--- config.mk ---
export PLATFORM = asap7
export DESIGN_NAME = wb_resp_collector_flat
export DESIGN_NICKNAME = d
export VERILOG_FILES = /design/src/rtl/wb_resp_pkg.sv /design/src/rtl/wb_resp_collector_if.sv /design/src/rtl/wb_rr_arbiter.sv /design/src/rtl/wb_resp_collector.sv /design/src/flat_wrapper.sv
export SDC_FILE = /design/constraint.sdc
export NUM_CORES = 1
export LEC_CHECK = 0
export ABC_AREA = 1
export BUFFER_PORTS_ARGS = -buffer_cell BUFx3_ASAP7_75t_R
export CORE_MARGIN = 2
export CORE_UTILIZATION = 43
export CORNER = BC
export CTS_CLUSTER_SIZE = 24
export DETAILED_ROUTE_END_ITERATION = 10
export HOLD_SLACK_MARGIN = 8.0
export MAX_ROUTING_LAYER = M5
export SYNTH_ARGS = -nofsm -noshare
export SYNTH_HDL_FRONTEND = slang
export SYNTH_SLANG_ARGS = --single-unit
export TNS_END_PERCENT = 100
--- constraint.sdc ---
# times in ps, capacitances in fF
create_clock -name wb_clk_i -period 436 [get_ports wb_clk_i]
set_input_delay 87.2 -clock wb_clk_i [delete_from_list [all_inputs] [get_ports wb_clk_i]]
set_output_delay 87.2 -clock wb_clk_i [all_outputs]
set_load 0.5 [all_outputs]
--- src/rtl/wb_resp_pkg.sv ---
// wb_resp_pkg: shared constants and source-code helpers for the
// Wishbone response collector (codes: 0 none, k+1 column k, DCOL+1 CSR).
package wb_resp_pkg;

  localparam int SRC_NONE = 0;

  function automatic int src_code(input int idx);
    return idx + 1;
  endfunction

  function automatic int csr_code(input int dcol);
    return dcol + 1;
  endfunction

endpackage

--- src/rtl/wb_resp_collector_if.sv ---
// wb_resp_collector_if: slave responses in, collected master response out.
// slave = collector side, master = driver/observer side.
interface wb_resp_collector_if #(
  parameter int DCOL = 5,
  parameter int DW   = 8,
  parameter int CNTW = 8
);
  localparam int SW = $clog2(DCOL + 2);

  logic            wb_val_from_csr_i;
  logic            wb_ack_from_csr_i;
  logic [DW-1:0]   wb_dat_from_csr_i;
  logic [DCOL-1:0] wb_val_from_matrix_i;
  logic [DCOL-1:0] wb_ack_from_matrix_i;
  logic [DW-1:0]   wb_dat_from_matrix_i [DCOL-1:0];
  logic            wb_clr_i;
  logic            wb_ack_o;
  logic [DW-1:0]   wb_dat_from_o;
  logic [SW-1:0]   wb_src_o;
  logic            wb_err_o;
  logic [CNTW-1:0] wb_coll_cnt_o;

  modport slave (
    input  wb_val_from_csr_i,
    input  wb_ack_from_csr_i,
    input  wb_dat_from_csr_i,
    input  wb_val_from_matrix_i,
    input  wb_ack_from_matrix_i,
    input  wb_dat_from_matrix_i,
    input  wb_clr_i,
    output wb_ack_o,
    output wb_dat_from_o,
    output wb_src_o,
    output wb_err_o,
    output wb_coll_cnt_o
  );

  modport master (
    output wb_val_from_csr_i,
    output wb_ack_from_csr_i,
    output wb_dat_from_csr_i,
    output wb_val_from_matrix_i,
    output wb_ack_from_matrix_i,
    output wb_dat_from_matrix_i,
    output wb_clr_i,
    input  wb_ack_o,
    input  wb_dat_from_o,
    input  wb_src_o,
    input  wb_err_o,
    input  wb_coll_cnt_o
  );

endinterface

--- src/rtl/wb_rr_arbiter.sv ---
// wb_rr_arbiter: combinational round-robin pick of the first request
// at or after ptr (mod N); outputs one-hot gnt, its idx and any.
module wb_rr_arbiter #(
  parameter int N = 5
) (
  input  logic [N-1:0]         req,
  input  logic [$clog2(N)-1:0] ptr,
  output logic [N-1:0]         gnt,
  output logic [$clog2(N)-1:0] idx,
  output logic                 any
);
  localparam int PW = $clog2(N);

  always_comb begin
    int k;
    k   = 0;
    gnt = '0;
    idx = '0;
    any = 1'b0;
    for (int o = 0; o < N; o++) begin
      k = (int'(ptr) + o) % N;
      if (!any && req[k]) begin
        any    = 1'b1;
        gnt[k] = 1'b1;
        idx    = PW'(k);
      end
    end
  end

endmodule

--- src/rtl/wb_resp_collector.sv ---
// wb_resp_collector: per-source holding regs, CSR-priority / column RR
// arbitration, registered ack/dat/src, sticky overflow, collision count.
module wb_resp_collector
  import wb_resp_pkg::*;
#(
  parameter int DCOL = 5,
  parameter int DW   = 8,
  parameter int CNTW = 8
) (
  input logic               wb_clk_i,
  input logic               wb_rst_i,
  wb_resp_collector_if.slave bus
);
  localparam int SW = $clog2(DCOL + 2);
  localparam int PW = $clog2(DCOL);

  logic            csr_pres;
  logic [DCOL-1:0] col_pres;
  logic            csr_pend;
  logic [DW-1:0]   csr_hold;
  logic [DCOL-1:0] col_pend;
  logic [DW-1:0]   col_hold [DCOL];
  logic [PW-1:0]   rr;

  logic [DCOL-1:0] arb_gnt;
  logic [PW-1:0]   arb_idx;
  logic            arb_any;
  logic [DCOL-1:0] col_gnt;
  logic            col_any;

  logic            ovf;
  logic            coll;
  logic [DW-1:0]   nxt_dat;
  logic [SW-1:0]   nxt_src;

  logic            ack_q;
  logic [DW-1:0]   dat_q;
  logic [SW-1:0]   src_q;
  logic            err_q;
  logic [CNTW-1:0] cnt_q;

  assign csr_pres = bus.wb_val_from_csr_i
                  & bus.wb_ack_from_csr_i;
  assign col_pres = bus.wb_val_from_matrix_i
                  & bus.wb_ack_from_matrix_i;

  wb_rr_arbiter #(.N(DCOL)) u_arb (
    .req (col_pend),
    .ptr (rr),
    .gnt (arb_gnt),
    .idx (arb_idx),
    .any (arb_any)
  );

  // A pending CSR always wins, so it can never overflow itself.
  assign col_gnt = csr_pend ? '0 : arb_gnt;
  assign col_any = ~csr_pend & arb_any;

  assign ovf  = |(col_pres & col_pend & ~col_gnt);
  assign coll = $countones({col_pres, csr_pres}) >= 2;

  always_comb begin
    nxt_dat = '0;
    nxt_src = SW'(SRC_NONE);
    if (csr_pend) begin
      nxt_dat = csr_hold;
      nxt_src = SW'(csr_code(DCOL));
    end else if (arb_any) begin
      nxt_dat = col_hold[arb_idx];
      nxt_src = SW'(src_code(int'(arb_idx)));
    end
  end

  // A granted entry frees its slot this edge, so a same-cycle
  // presentation refills it instead of overflowing.
  always_ff @(posedge wb_clk_i or posedge wb_rst_i) begin
    if (wb_rst_i) begin
      csr_pend <= 1'b0;
      csr_hold <= '0;
      col_pend <= '0;
      for (int k = 0; k < DCOL; k++)
        col_hold[k] <= '0;
    end else begin
      if (csr_pres) begin
        csr_pend <= 1'b1;
        csr_hold <= bus.wb_dat_from_csr_i;
      end else if (csr_pend) begin
        csr_pend <= 1'b0;
      end
      for (int k = 0; k < DCOL; k++) begin
        if (col_pres[k] &&
            (!col_pend[k] || col_gnt[k])) begin
          col_pend[k] <= 1'b1;
          col_hold[k] <= bus.wb_dat_from_matrix_i[k];
        end else if (col_gnt[k]) begin
          col_pend[k] <= 1'b0;
        end
      end
    end
  end

  always_ff @(posedge wb_clk_i or posedge wb_rst_i) begin
    if (wb_rst_i) begin
      rr <= '0;
    end else if (col_any) begin
      if (int'(arb_idx) == DCOL - 1)
        rr <= '0;
      else
        rr <= arb_idx + PW'(1);
    end
  end

  always_ff @(posedge wb_clk_i or posedge wb_rst_i) begin
    if (wb_rst_i) begin
      ack_q <= 1'b0;
      dat_q <= '0;
      src_q <= '0;
    end else begin
      ack_q <= csr_pend | arb_any;
      dat_q <= nxt_dat;
      src_q <= nxt_src;
    end
  end

  always_ff @(posedge wb_clk_i or posedge wb_rst_i) begin
    if (wb_rst_i) begin
      err_q <= 1'b0;
      cnt_q <= '0;
    end else if (bus.wb_clr_i) begin
      err_q <= 1'b0;
      cnt_q <= '0;
    end else begin
      if (ovf)
        err_q <= 1'b1;
      if (coll && cnt_q != '1)
        cnt_q <= cnt_q + CNTW'(1);
    end
  end

  assign bus.wb_ack_o      = ack_q;
  assign bus.wb_dat_from_o = dat_q;
  assign bus.wb_src_o      = src_q;
  assign bus.wb_err_o      = err_q;
  assign bus.wb_coll_cnt_o = cnt_q;

endmodule

--- src/flat_wrapper.sv ---
// flat-port wrapper written by rule: the top's interface ports become plain ports
module wb_resp_collector_flat import wb_resp_pkg::*;
#(
  parameter int DCOL = 5,
  parameter int DW   = 8,
  parameter int CNTW = 8
)
  (wb_clk_i, wb_rst_i, bus_wb_val_from_csr_i, bus_wb_ack_from_csr_i, bus_wb_dat_from_csr_i, bus_wb_val_from_matrix_i, bus_wb_ack_from_matrix_i, bus_wb_dat_from_matrix_i, bus_wb_clr_i, bus_wb_ack_o, bus_wb_dat_from_o, bus_wb_src_o, bus_wb_err_o, bus_wb_coll_cnt_o);
  wb_resp_collector_if #(.DCOL(DCOL), .DW(DW), .CNTW(CNTW)) bus_i ();
  input logic wb_clk_i;
  input logic wb_rst_i;
  input wire logic [$bits(bus_i.wb_val_from_csr_i)-1:0] bus_wb_val_from_csr_i;
  input wire logic [$bits(bus_i.wb_ack_from_csr_i)-1:0] bus_wb_ack_from_csr_i;
  input wire logic [$bits(bus_i.wb_dat_from_csr_i)-1:0] bus_wb_dat_from_csr_i;
  input wire logic [$bits(bus_i.wb_val_from_matrix_i)-1:0] bus_wb_val_from_matrix_i;
  input wire logic [$bits(bus_i.wb_ack_from_matrix_i)-1:0] bus_wb_ack_from_matrix_i;
  input wire logic [$bits(bus_i.wb_dat_from_matrix_i)-1:0] bus_wb_dat_from_matrix_i;
  input wire logic [$bits(bus_i.wb_clr_i)-1:0] bus_wb_clr_i;
  output wire logic [$bits(bus_i.wb_ack_o)-1:0] bus_wb_ack_o;
  output wire logic [$bits(bus_i.wb_dat_from_o)-1:0] bus_wb_dat_from_o;
  output wire logic [$bits(bus_i.wb_src_o)-1:0] bus_wb_src_o;
  output wire logic [$bits(bus_i.wb_err_o)-1:0] bus_wb_err_o;
  output wire logic [$bits(bus_i.wb_coll_cnt_o)-1:0] bus_wb_coll_cnt_o;
  assign bus_i.wb_val_from_csr_i = bus_wb_val_from_csr_i;
  assign bus_i.wb_ack_from_csr_i = bus_wb_ack_from_csr_i;
  assign bus_i.wb_dat_from_csr_i = bus_wb_dat_from_csr_i;
  assign bus_i.wb_val_from_matrix_i = bus_wb_val_from_matrix_i;
  assign bus_i.wb_ack_from_matrix_i = bus_wb_ack_from_matrix_i;
  assign bus_i.wb_dat_from_matrix_i = {>>{bus_wb_dat_from_matrix_i}};
  assign bus_i.wb_clr_i = bus_wb_clr_i;
  assign bus_wb_ack_o = bus_i.wb_ack_o;
  assign bus_wb_dat_from_o = bus_i.wb_dat_from_o;
  assign bus_wb_src_o = bus_i.wb_src_o;
  assign bus_wb_err_o = bus_i.wb_err_o;
  assign bus_wb_coll_cnt_o = bus_i.wb_coll_cnt_o;
  wb_resp_collector #(.DCOL(DCOL), .DW(DW), .CNTW(CNTW)) u_core (.wb_clk_i(wb_clk_i), .wb_rst_i(wb_rst_i), .bus(bus_i));
endmodule
# == Word-level counts from Yosys, hierarchy flattened ==
# Index checks and enable logic that the tools add are counted.
# classes
add_sub_neg,12
n_div,5
magnitude_cmp,12
eq_ne,2
mux,64
n_bitwise,13
reduce_logical,37
# op_table
op,n
"greater-or-equal comparator 32 x 1 -> 1 bit, second input constant",5
"< comparator 32 x 5 -> 1 bit, second input constant",5
"remainder unit 32 x 4 -> 32 bit, second input constant",4
adder 32 bit,2
two-way mux 8 bit,6
two-way mux 1 bit,33
"greater-or-equal comparator 32 x 3 -> 1 bit, second input constant",1
"remainder unit 4 x 4 -> 32 bit, second input constant",1
two-way mux 5 bit,6
binary-select mux 8 bit (select 3 bit),1
two-way mux 3 bit,8
bitwise OR 5 bit,4
bitwise AND 5 bit,3
binary-select mux 1 bit (select 3 bit),5
demux 1 bit (select 3 bit),5
logical AND 1 bit,15
nonzero test 2 bit,7
logical NOT 1 bit,9
"adder 3 x 2 -> 4 bit, second input constant",2
"adder 8 x 1 -> 8 bit, second input constant",1
"!= test 8 bit, second input constant",1
adder 1 x 1 -> 2 bit,3
"adder 3 x 1 -> 3 bit, second input constant",2
logical OR 1 bit,5
10 further kinds,11
# word_totals
register_bits,78
input_bits,63
word_cells,163

# == Longest topological paths before layout ==
# Gate-level depths: netlist (run 1).
# logic_depth
ltp_word,23
depth_mapped,18

# == Cells and area by module ==
# Synthesis (run 1) repeated with hierarchy kept, for this count alone.
# hier_totals
hier_cells,584
area_unflattened_um2,77.697
# modules_own_cells
mod,instances,cells_per_inst,area_each_um2,seq_area_each_um2
wb_resp_collector,1,414,60.726,29.568
wb_rr_arbiter,1,170,16.971,0.000

# == Worst setup path before layout (run 1) ==
# Ideal clock, no wire load.
# synth_path
path_kind,register -> register
from,reg u_core.rr[2]
to,reg u_core.col_hold[16] (netlist name)
arrival_ps,334.9
required_ps,421.0
path_slack_ps,86.1
stages_incl_launch_ff,18
path_buffers,1
synth_period_minus_slack_ps,349.9
path_cell_list,DFFASRHQNx1 -> INVx1 -> NAND3x1 -> NAND2x2 -> NOR2x1 -> AOI21x1 -> NAND2x2 -> NOR2x2 -> NAND2x2 -> NOR2x2 -> NAND2x1 -> NOR2x2 -> NOR2x2 -> NOR2x1 -> AOI21x1 -> BUFx6f -> OAI21x1 -> NAND2x1
# synth_via
elab_chain_cells,20
elab_cells_between_ends,73
# synth_rtl
item,line_no,rtl
"start, declared",wb_resp_collector.sv:23,logic [PW-1:0] rr;
"start signal, assigned",wb_resp_collector.sv:109,rr <= arb_idx + PW'(1);
branches (longest 16 deep; another with remainder unit 32 x 4 -> 32 bit),n/a,
two-way mux 5 bit *,wb_rr_arbiter.sv:22,if (!any && req[k]) begin
two-way mux 5 bit *,wb_resp_collector.sv:56,assign col_gnt = csr_pend ? '0 : arb_gnt;
logical OR 1 bit *,wb_resp_collector.sv:92,(!col_pend[k] || col_gnt[k])) begin
logical AND 1 bit *,wb_resp_collector.sv:91,if (col_pres[k] &&
"end signal, assigned by index",wb_resp_collector.sv:94,col_hold[k] <= bus.wb_dat_from_matrix_i[k];
"end, declared",wb_resp_collector.sv:22,logic [DW-1:0] col_hold [DCOL];
# Mark *: on every way between the ends. The select of a mux whose other input is x is not followed.
# A chain may end at the register's enable or synchronous reset.

# == Worst setup path in the final report (run 1) ==
# layout_path
from,reg u_core.rr[0]
to,reg u_core.col_hold[17] (netlist name)
# Same word-level chain as after synthesis.

==> impl_metrics.yaml, run 1 <==
cts:
  root_buffer: "BUFx4"
  cts_made_buffers: 9
  cts_tree: "done"
  cts.sinks: 78
  cts_setup_buffers: 0
  worstSkewPairLatency_ps: 48
  cts_hold_buf: 0
  clockBufferDepth: 2
  cts_resized: 0
  cts.clk_slew.worst_paths_ps: 19
  htreeDepth: 3
final_layout:
  area_growth_pct: 17.21
  fin_nets: 819
  final_cell_mix: "NAND2x1, BUFx3, INVx1"
  antenna_cells: 0
  drive_gt1_share_pct: 22.89
timing:
  hold-worst-slack_ps: 38.30
  drv_slew: 0
  relSlewSlack_pct: 59.24
  setup_viol_count_final: 0
  fin_skew_ps: 2.823
  finalHoldViolCount: 0
  worst_pin_slew_ps: 130.4
  period_share_pct: 89.53
  rsz0062_at_grt: "no"
  fin_tns_setup_ps: 0
  fmax_ghz: 2.562
  fin_crit_ps: 390.4
floorplan:
  ios: 84
  row_count: 49
  initial_utilization_pct: 44.49
  core_sq_um: 178.6
  fp.dieH_um: 17.59
  dieArea_sq_um: 309.5
  die_w_um: 17.59
worst_setup_path:
  crit_required_ps: 471
  r2r_setup_slack_ps: 46
  r2r-end: "u_core.col_hold[17]"
  slowest_delay_ps: 68
  worstSetupPathType: "register to register"
  cp_max_fo: 10
  critical_path_arrival_ps: 425
  rr_worst_depth: 16
  slowest_stage: "DFFASRHQNx1"
  startpoint_type: "register"
  endpoint_kind: "register"
  r2r-start: "u_core.rr[0]"
  path_cells: "BUFx3 -> INVx8 -> AND3x1 -> INVx1 -> NAND2x1 -> OAI21x1 -> AOI21x1 -> OAI21x1 -> NAND2x1 -> NOR2x2 -> NOR2x2 -> NOR2x1 -> AOI21x1 -> BUFx3 -> OAI21x1 -> NAND2x1"
synthesis:
  syn_area_sq_um: 79.46
  synthXorXnorAreaFrac_pct: 1.009
  synth_comb_area_leader: "simple AND/OR/NAND/NOR gates"
  synth-seq-cells: 78
  synth_cells: 595
  ys_warn_count: 1
  synth-adder-area-share_pct: 0.2569
  synth_compound_area_share_pct: 22.57
  synthSimpleGateAreaFrac_pct: 30.40
  netlist-cell-type-count: 35
  async_reset_ff_share_pct: 100.0
  seq_area_frac_synth_pct: 37.21
  synth_flop_cell: "DFFASRHQNx1"
  avgSynthCellArea_sq_um: 0.1335
route:
  ant_nets: 0
  drc: 0
  drt_first_pass_iters: 4
  vias_per_cell: 6.373
  dr_wl_m3_um: 877
  wire_per_inst_um: 2.008
  drt_iter0_drc: 68
  m4_length_um: 107
  wl_mm: 1.723
  vias: 5468
  drt-m2-wl_um: 643
place:
  gp_congestion: 0.6634
  dpl.hpwl_mm: 1.394
  io_buffers: 83
hold_path:
  hold_path_depth: 1
  hp-class: "register to register"
  hold_path.startpoint: "u_core.col_hold[1]"
  whs_endpoint: "u_core.col_hold[1]"
grt:
  grt_util_all_layers_pct: 8.937
  grt_pass1_wl_mm: 2.696
  grt_max_degree: 48
  grt.overflow.total: 0
  grt_pass1_vias: 5267
job:
  drv_cap: 0
outcome:
  status: "completed"
==> worst max-delay path, delay by kind of cell, from the launching register on <==
kind / cells / cell delay (ps)
AOI/OAI and AO/OA: 5 / 82
DFF: 1 / 68
and+or+nand+nor: 7 / 139
buffers and inverters: 4 / 81
==> cells in the mapped netlist, types with 9 or more instances <==
master | instances | area share [%]
DFFASRHQNx1 | 78 | 37
NAND2x1 | 92 | 10
OA21x2 | 19 | 2.4
OAI21x1 | 72 | 11
AOI21x1 | 36 | 5.3
NOR2x1 | 53 | 5.8
NOR3x1 | 12 | 2.4
BUFx2 | 11 | 1.0
NAND2x2 | 9 | 1.7
AO21x1 | 34 | 3.7
INVx1 | 92 | 5.1
NAND3x1 | 26 | 5.2
==> worst max path at each step <==
| stage | startpoint | end | cells after the start | slack (ps) |
|---|---|---|---|---|
| final | u_core.rr[0] | u_core.col_hold[17] | 16 | 46 |
| after global placement | u_core.rr[0] | u_core.col_hold[16] | 16 | 56 |
| after detailed placement | u_core.rr[0] | u_core.col_hold[20] | 16 | 51 |
| after CTS | u_core.rr[0] | u_core.col_hold[21] | 16 | 47 |
| after global routing | u_core.rr[0] | u_core.col_hold[17] | 16 | 31 |
| after floorplan | u_core.rr[2] | u_core.col_hold[16] | 17 | 86 |
==> per-stage QoR <==
step                      utilization, %  cells  area, sq um  setup WS [ps]
after floorplan                        -    672        82.83          86.14
after global placement             51.22    842        91.49          55.94
after detailed placement           51.22    842        91.49          50.98
after CTS                          52.15    858        93.14          47.14
after global routing               52.15    858        93.14          30.81
final                              52.15    858        93.14          45.64
==> cell type report <==
cell class              count  area (sq um)
repair buffers             92         8.048
inverters                  98         4.505
well taps                  98         2.858
flip-flops and latches     78         29.57
multi-input cells         398         43.10
tie cells                  78         3.412
fillers                  1000         85.47
clock buffers              12         1.298
clock inverters             4        0.3499
==> metal layers <==
layer | part of all wire (%) | up-vias | global-route usage (%)
M6 | 0 | 0 | -
M1 | - | 2128 | -
M4 | 6.2 | 80 | 2.118
M5 | 5.5 | 0 | 2.337
M2 | 37 | 3018 | 14.50
M3 | 51 | 242 | 14.39
M7 | 0 | - | -
==> logic make-up after synthesis <==
family	count (synthesis)
xor gates and xnor gates	5
AOI/OAI and AO/OA	164
adders and majority gates	1
DFF	78
and+or+nand+nor	228
buffers and inverters	118
other	1
==> sequential cells by signal, summed over array words and instances, names as in the netlist, 3 cells and up <==
name,count
u_core.col_hold,40
u_core.bus.wb_coll_cnt_o,8
u_core.bus.wb_dat_from_o,8
u_core.csr_hold,8
u_core.col_pend,5
u_core.bus.wb_src_o,3
u_core.rr,3
Power of run 1 is left out: the tool's default activity adds up to more than one toggle a clock period on the data nets, which glitch-free logic cannot reach.
==> run 2: changes to the inputs <==
--- a/config.mk
+++ b/config.mk
@@ -5,7 +5,7 @@
 export SDC_FILE = /design/constraint.sdc
 export NUM_CORES = 1
 export LEC_CHECK = 0
-export ABC_AREA = 1
+export ABC_AREA = 0
 export BUFFER_PORTS_ARGS = -buffer_cell BUFx3_ASAP7_75t_R
 export CORE_MARGIN = 2
 export CORE_UTILIZATION = 43
==> constraint.sdc (replaced) <==
# times in ps, capacitances in fF
create_clock -name wb_clk_i -period 360 [get_ports wb_clk_i]
set_input_delay 72 -clock wb_clk_i [delete_from_list [all_inputs] [get_ports wb_clk_i]]
set_output_delay 72 -clock wb_clk_i [all_outputs]
set_load 0.5 [all_outputs]
==> run 2 against run 1 <==
Compared with the run above:
- sequential cell count stayed put
- wire length is 12% higher
- cell area up 3.0%
- setup slack lost 39 ps
- maximum frequency rose by 11%
- via count up 9.6%
- final cell count fell by 1.9%
==> impl_metrics.yaml, run 2 <==
outcome:
  status: "completed"
synthesis:
  synth-adder-area-share_pct: 0.7336
  netlist-cell-type-count: 43
  synth_flop_cell: "DFFASRHQNx1"
  async_reset_ff_share_pct: 100.0
  synth-seq-cells: 78
  seq_area_frac_synth_pct: 36.29
  synth_cells: 575
  syn_area_sq_um: 81.49
  ys_top_cells_by_area: "DFFASRHQNx1, NAND2x1, AO211x2"
  synth_commonest_cells: "DFFASRHQNx1, INVx1, NAND2x1"
  avgSynthCellArea_sq_um: 0.1417
  ys_warn_count: 1
  synth_compound_area_share_pct: 32.81
  synthSimpleGateAreaFrac_pct: 20.43
  synthXorXnorAreaFrac_pct: 0.9841
  synth_top_area_cell: "DFFASRHQNx1"
  synth_comb_area_leader: "compound AO/OA/AOI/OAI gates"
  synth_top_area_share_pct: 36.29
worst_setup_path:
  crit_required_ps: 405
  cp_top_family: "simple AND/OR/NAND/NOR gates"
  r2r_setup_slack_ps: 7
  critical_path_arrival_ps: 398
  slowest_delay_ps: 68
  startpoint_type: "register"
  worstSetupPathType: "register to register"
  path_buf_inv: 1
  path_cells: "NOR2x2 -> OA21x2 -> AO32x1 -> NOR3x2 -> AND5x2 -> AND3x4 -> NOR3x2 -> BUFx3 -> AO21x1 -> OA211x2"
  slowest_stage: "DFFASRHQNx1"
  endpoint_kind: "register"
  critPathMostFrequentCell: "NOR3x2"
  cp_max_fo: 21
route:
  drc: 0
  drt_iter0_drc: 182
  vias: 5993
  ant_nets: 0
  wl_mm: 1.938
  wire_per_inst_um: 2.302
  drt_first_pass_iters: 4
  vias_per_cell: 7.118
final_layout:
  largest_reg_flops: 40
  fin_nets: 801
  final_cell_area_sq_um: 95.94
  max_flop_register: "u_core.col_hold"
  fill_cells: 948
  multiInputGateArea_sq_um: 44.79
  area_growth_pct: 17.73
  seq_area_sq_um: 29.57
  antenna_cells: 0
  final_cell_mix: "BUFx3, DFFASRHQNx1, TIEHIx1"
  final_common_cell: "BUFx3"
  drive_gt1_share_pct: 41.37
cts:
  cts_hold_buf: 0
  clockBufferDepth: 2
  cts.clk_slew.worst_paths_ps: 20
  root_buffer: "BUFx4"
  htreeDepth: 3
  cts_resized: 0
  cts_tree: "done"
  cts_made_buffers: 9
  cts_setup_buffers: 0
  worstSkewPairLatency_ps: 49
  cts.sinks: 78
timing:
  setup_viol_count_final: 0
  fin_crit_ps: 353.0
  finalHoldViolCount: 0
  relSlewSlack_pct: 53.54
  worst_pin_slew_ps: 148.7
  period_share_pct: 98.04
  fmax_ghz: 2.833
  worst_slack_ps: 7.038
  fin_tns_setup_ps: 0
  drv_slew: 0
  rsz0062_at_grt: "no"
  fin_skew_ps: 3.759
floorplan:
  ios: 84
  core_sq_um: 184.4
  initial_utilization_pct: 44.18
  fp.dieH_um: 17.77
  dieArea_sq_um: 315.6
  row_count: 50
  die_w_um: 17.77
grt:
  grt_util_all_layers_pct: 9.559
  grt_pass1_vias: 5454
  grt.overflow.total: 0
  grt_pass1_wl_mm: 2.998
  grt_max_degree: 79
place:
  io_buffers: 83
  gp_congestion: 0.6714
  dpl.hpwl_mm: 1.522
  placed_cell_area_sq_um: 93.98
  post-place-ws_ps: 13.23
power_and_ir_drop:
  total_leakage_power_nw: 49.71
  powerDensity_nw_per_um2: 28860
  ir_drop_mv: 6.690
job:
  drv_cap: 0
hold_path:
  hp-class: "input port to register"
run 2: worst paths after layout:
path / startpoint / end / cells after the start
max: u_core.rr[0] / u_core.col_hold[18] / 10
min: bus_wb_clr_i / u_core.bus.wb_coll_cnt_o[7] / 2
max reg2reg: u_core.rr[0] / u_core.col_hold[18] / 10
min reg2reg: u_core.bus.wb_coll_cnt_o[7] / u_core.bus.wb_coll_cnt_o[7] / 1
max in group asynchronous: wb_rst_i / u_core.rr[0] / 3
min in group asynchronous: wb_rst_i / u_core.csr_hold[5] / 3
run 2: final cells by class:
cell class,instances,share of cell area [%]
multi-input cells,380,46.69
well taps,100,3.040
tie cells,78,3.556
inverters,83,3.921
repair buffers,107,9.939
clock inverters,5,0.7143
clock buffers,11,1.322
flip-flops and latches,78,30.82
run 2: kinds of logic after synthesis:
family / after synthesis
AO/OA/AOI/OAI: 194
AND/OR/NAND/NOR: 177
buffers and inverters: 116
flip-flops: 78
XOR/XNOR: 5
adder cells (fa/ha/maj): 4
other: 1
run 2: power breakdown:
part	switching [mW]	internal [mW]	leakage (nW)
logic	1.02	0.924	39.2
clock network	0.129	0.0951	1.36
registers	0.0989	0.506	9.10
run 2: layer usage:
layer | up-vias | track usage, % | wire length (um)
M7 | - | - | 0
M6 | 0 | - | 0
M5 | 0 | 2.204 | 67
M4 | 58 | 2.081 | 167
M3 | 343 | 14.23 | 930
M2 | 3338 | 17.26 | 773
M1 | 2254 | - | -
run 2: metrics by stage:
step           total power, mW  utilization, %  instances  hold WS, ps
6_report                 2.768           52.02        842        30.22
5_1_grt                  2.865           52.02        842        27.63
4_1_cts                  2.770           52.02        842        28.60
3_5_place_dp             2.548           50.96        826        39.38
3_3_place_gp             2.534           50.96        826        39.06
2_1_floorplan            2.343               -        652        37.83
No activity file was read; power rests on OpenSTA's default activity.
==> run 3: changes to the inputs <==
==> constraint.sdc (replaced) <==
# times in ps, capacitances in fF
create_clock -name wb_clk_i -period 360 [get_ports wb_clk_i]
set_input_delay 54 -clock wb_clk_i [delete_from_list [all_inputs] [get_ports wb_clk_i]]
set_output_delay 54 -clock wb_clk_i [all_outputs]
set_load 0.5 [all_outputs]
==> run 3 against run 2 <==
Compared with the run above:
- setup slack improved by 3.1 ps
- highest routed layer unchanged
- count of clock-buffer cells in the layout did not move
- first-iteration DRC count rose by 14%
- wire length rose by 1.3%
==> impl_metrics.yaml, run 3 (synthesized netlist as in run 2, its figures left out) <==
job:
  drv_cap: 0
final_layout:
  max_flop_register: "u_core.col_hold"
  final_common_cell: "BUFx3"
  drive_gt1_share_pct: 41.30
  final_cell_mix: "BUFx3, DFFASRHQNx1, TIEHIx1"
  largest_reg_flops: 40
  area_growth_pct: 17.82
  antenna_cells: 0
  final_cells: 841
  fin_nets: 800
  fill_cells: 991
timing:
  period_share_pct: 97.20
  setup_viol_count_final: 0
  worst_pin_slew_ps: 132.0
  finalHoldViolCount: 0
  drv_slew: 0
  relSlewSlack_pct: 58.74
  fmax_ghz: 2.858
  fin_tns_setup_ps: 0
  fin_skew_ps: 3.845
  fin_crit_ps: 349.9
  rsz0062_at_grt: "no"
floorplan:
  dieArea_sq_um: 315.6
  row_count: 50
  ios: 84
  die_w_um: 17.77
  initial_utilization_pct: 44.18
  core_sq_um: 184.4
  fp.dieH_um: 17.77
route:
  dr_wl_m3_um: 954
  ant_nets: 0
  drt-m2-wl_um: 784
  drc: 0
  drt_first_pass_iters: 3
  wl_mm: 1.964
  vias: 6010
  drt_iter0_drc: 208
  vias_per_cell: 7.146
  wire_per_inst_um: 2.335
  m4_length_um: 150
worst_setup_path:
  cp_max_fo: 16
  crit_required_ps: 395
  startpoint_type: "register"
  critical_path_arrival_ps: 385
  endpoint_kind: "register"
  path_cells: "BUFx6f -> INVx2 -> AND2x2 -> AO32x1 -> NOR2x1 -> AND4x1 -> AO221x2 -> BUFx3 -> OR3x1 -> AND3x2 -> OA221x2"
  worstSetupPathType: "register to register"
  slowest_delay_ps: 45
  slowest_stage: "DFFASRHQNx1"
grt:
  grt_util_all_layers_pct: 9.598
  grt_pass1_vias: 5506
  grt.overflow.total: 0
  grt_pass1_wl_mm: 3.002
  grt_max_degree: 79
cts:
  root_buffer: "BUFx4"
  cts_made_buffers: 9
  worstSkewPairLatency_ps: 50
  htreeDepth: 3
  cts_resized: 0
  clockBufferDepth: 2
  cts.clk_slew.worst_paths_ps: 21
  cts.sinks: 78
  cts_tree: "done"
power_and_ir_drop:
  power.internal_mw: 1.537
  net-switching-power_mw: 1.249
  powerDensity_nw_per_um2: 29020
  power_frac_clock_pct: 8.1
  total_leakage_power_nw: 49.75
  seq_power_share_pct: 21.5
  pwr-share-comb_pct: 70.4
  ir_drop_mv: 7.803
  switching_share_pct: 44.83
place:
  dp_cells: 823
  io_buffers: 83
  dpl.hpwl_mm: 1.547
  gp_congestion: 0.6864
hold_path:
  hp-class: "input port to register"
outcome:
  status: "completed"
-- run 3: area by class of cell --
| class | instances | area, sq um | area share (%) |
|---|---|---|---|
| Tap cell | 100 | 2.916 | 3.037 |
| Sequential cell | 78 | 29.57 | 30.80 |
| Tie cell | 78 | 3.412 | 3.554 |
| Timing Repair Buffer | 106 | 9.608 | 10.01 |
| Multi-Input combinational cell | 380 | 44.79 | 46.65 |
| Inverter | 83 | 3.762 | 3.918 |
| Clock buffer | 11 | 1.268 | 1.321 |
| Clock inverter | 5 | 0.6853 | 0.7137 |
-- run 3: per-stage QoR --
step                      instance area [sq um]  power (mW)  utilization (%)  hold slack, ps  worst slack [ps]
after global routing                      96.01       2.883            52.06           11.41            0.1234
after CTS                                 95.79       2.780            51.94           8.954             9.724
after floorplan                           84.86       2.343                -           37.83             34.95
final                                     96.01       2.786            52.06           14.85             10.09
after global placement                    93.84       2.545            50.88           39.07             14.68
after detailed placement                  93.84       2.558            50.88           39.41             13.25
-- run 3: power by group through the flow --
stage	registers, mW	clock network, mW	logic, mW
floorplan	0.589	0	1.75
global placement	0.615	0	1.93
detailed placement	0.616	0	1.94
CTS	0.606	0.227	1.95
global route	0.607	0.237	2.04
finish	0.599	0.226	1.96
-- run 3: metal layers --
| layer | track usage [%] | share of wire, % |
|---|---|---|
| M3 | 14.47 | 49 |
| M5 | 2.330 | 3.8 |
| M6 | - | 0 |
| M7 | - | 0 |
| M4 | 2.240 | 7.6 |
| M2 | 16.86 | 40 |
-- run 3: repair_timing --
item | 4_1_cts | 5_1_grt
hold endpoints to repair | 0 | 2
setup buffers | 0 | 1
endpoints found under the setup margin | 0 | 7
hold buffers | 0 | 1
-- run 3: critical path: cells and delay by family (launching register included) --
family / cells / cell delay (ps)
AO/OA/AOI/OAI: 3 / 95
buffers and inverters: 3 / 57
flip-flops: 1 / 45
AND/OR/NAND/NOR: 5 / 131
-- run 3: final timing paths --
kind                                         startpoint                     endpoint  slack (ps)  cells after the start
min in group asynchronous                      wb_rst_i           u_core.csr_hold[7]          20                      3
min                        bus_wb_dat_from_matrix_i[32]           u_core.col_hold[0]          15                      2
min reg2reg                 u_core.bus.wb_coll_cnt_o[7]  u_core.bus.wb_coll_cnt_o[7]          39                      1
max in group asynchronous                      wb_rst_i  u_core.bus.wb_coll_cnt_o[7]         298                      3
max reg2reg                                u_core.rr[1]           u_core.col_hold[9]          10                     11
max                                        u_core.rr[1]           u_core.col_hold[9]          10                     11
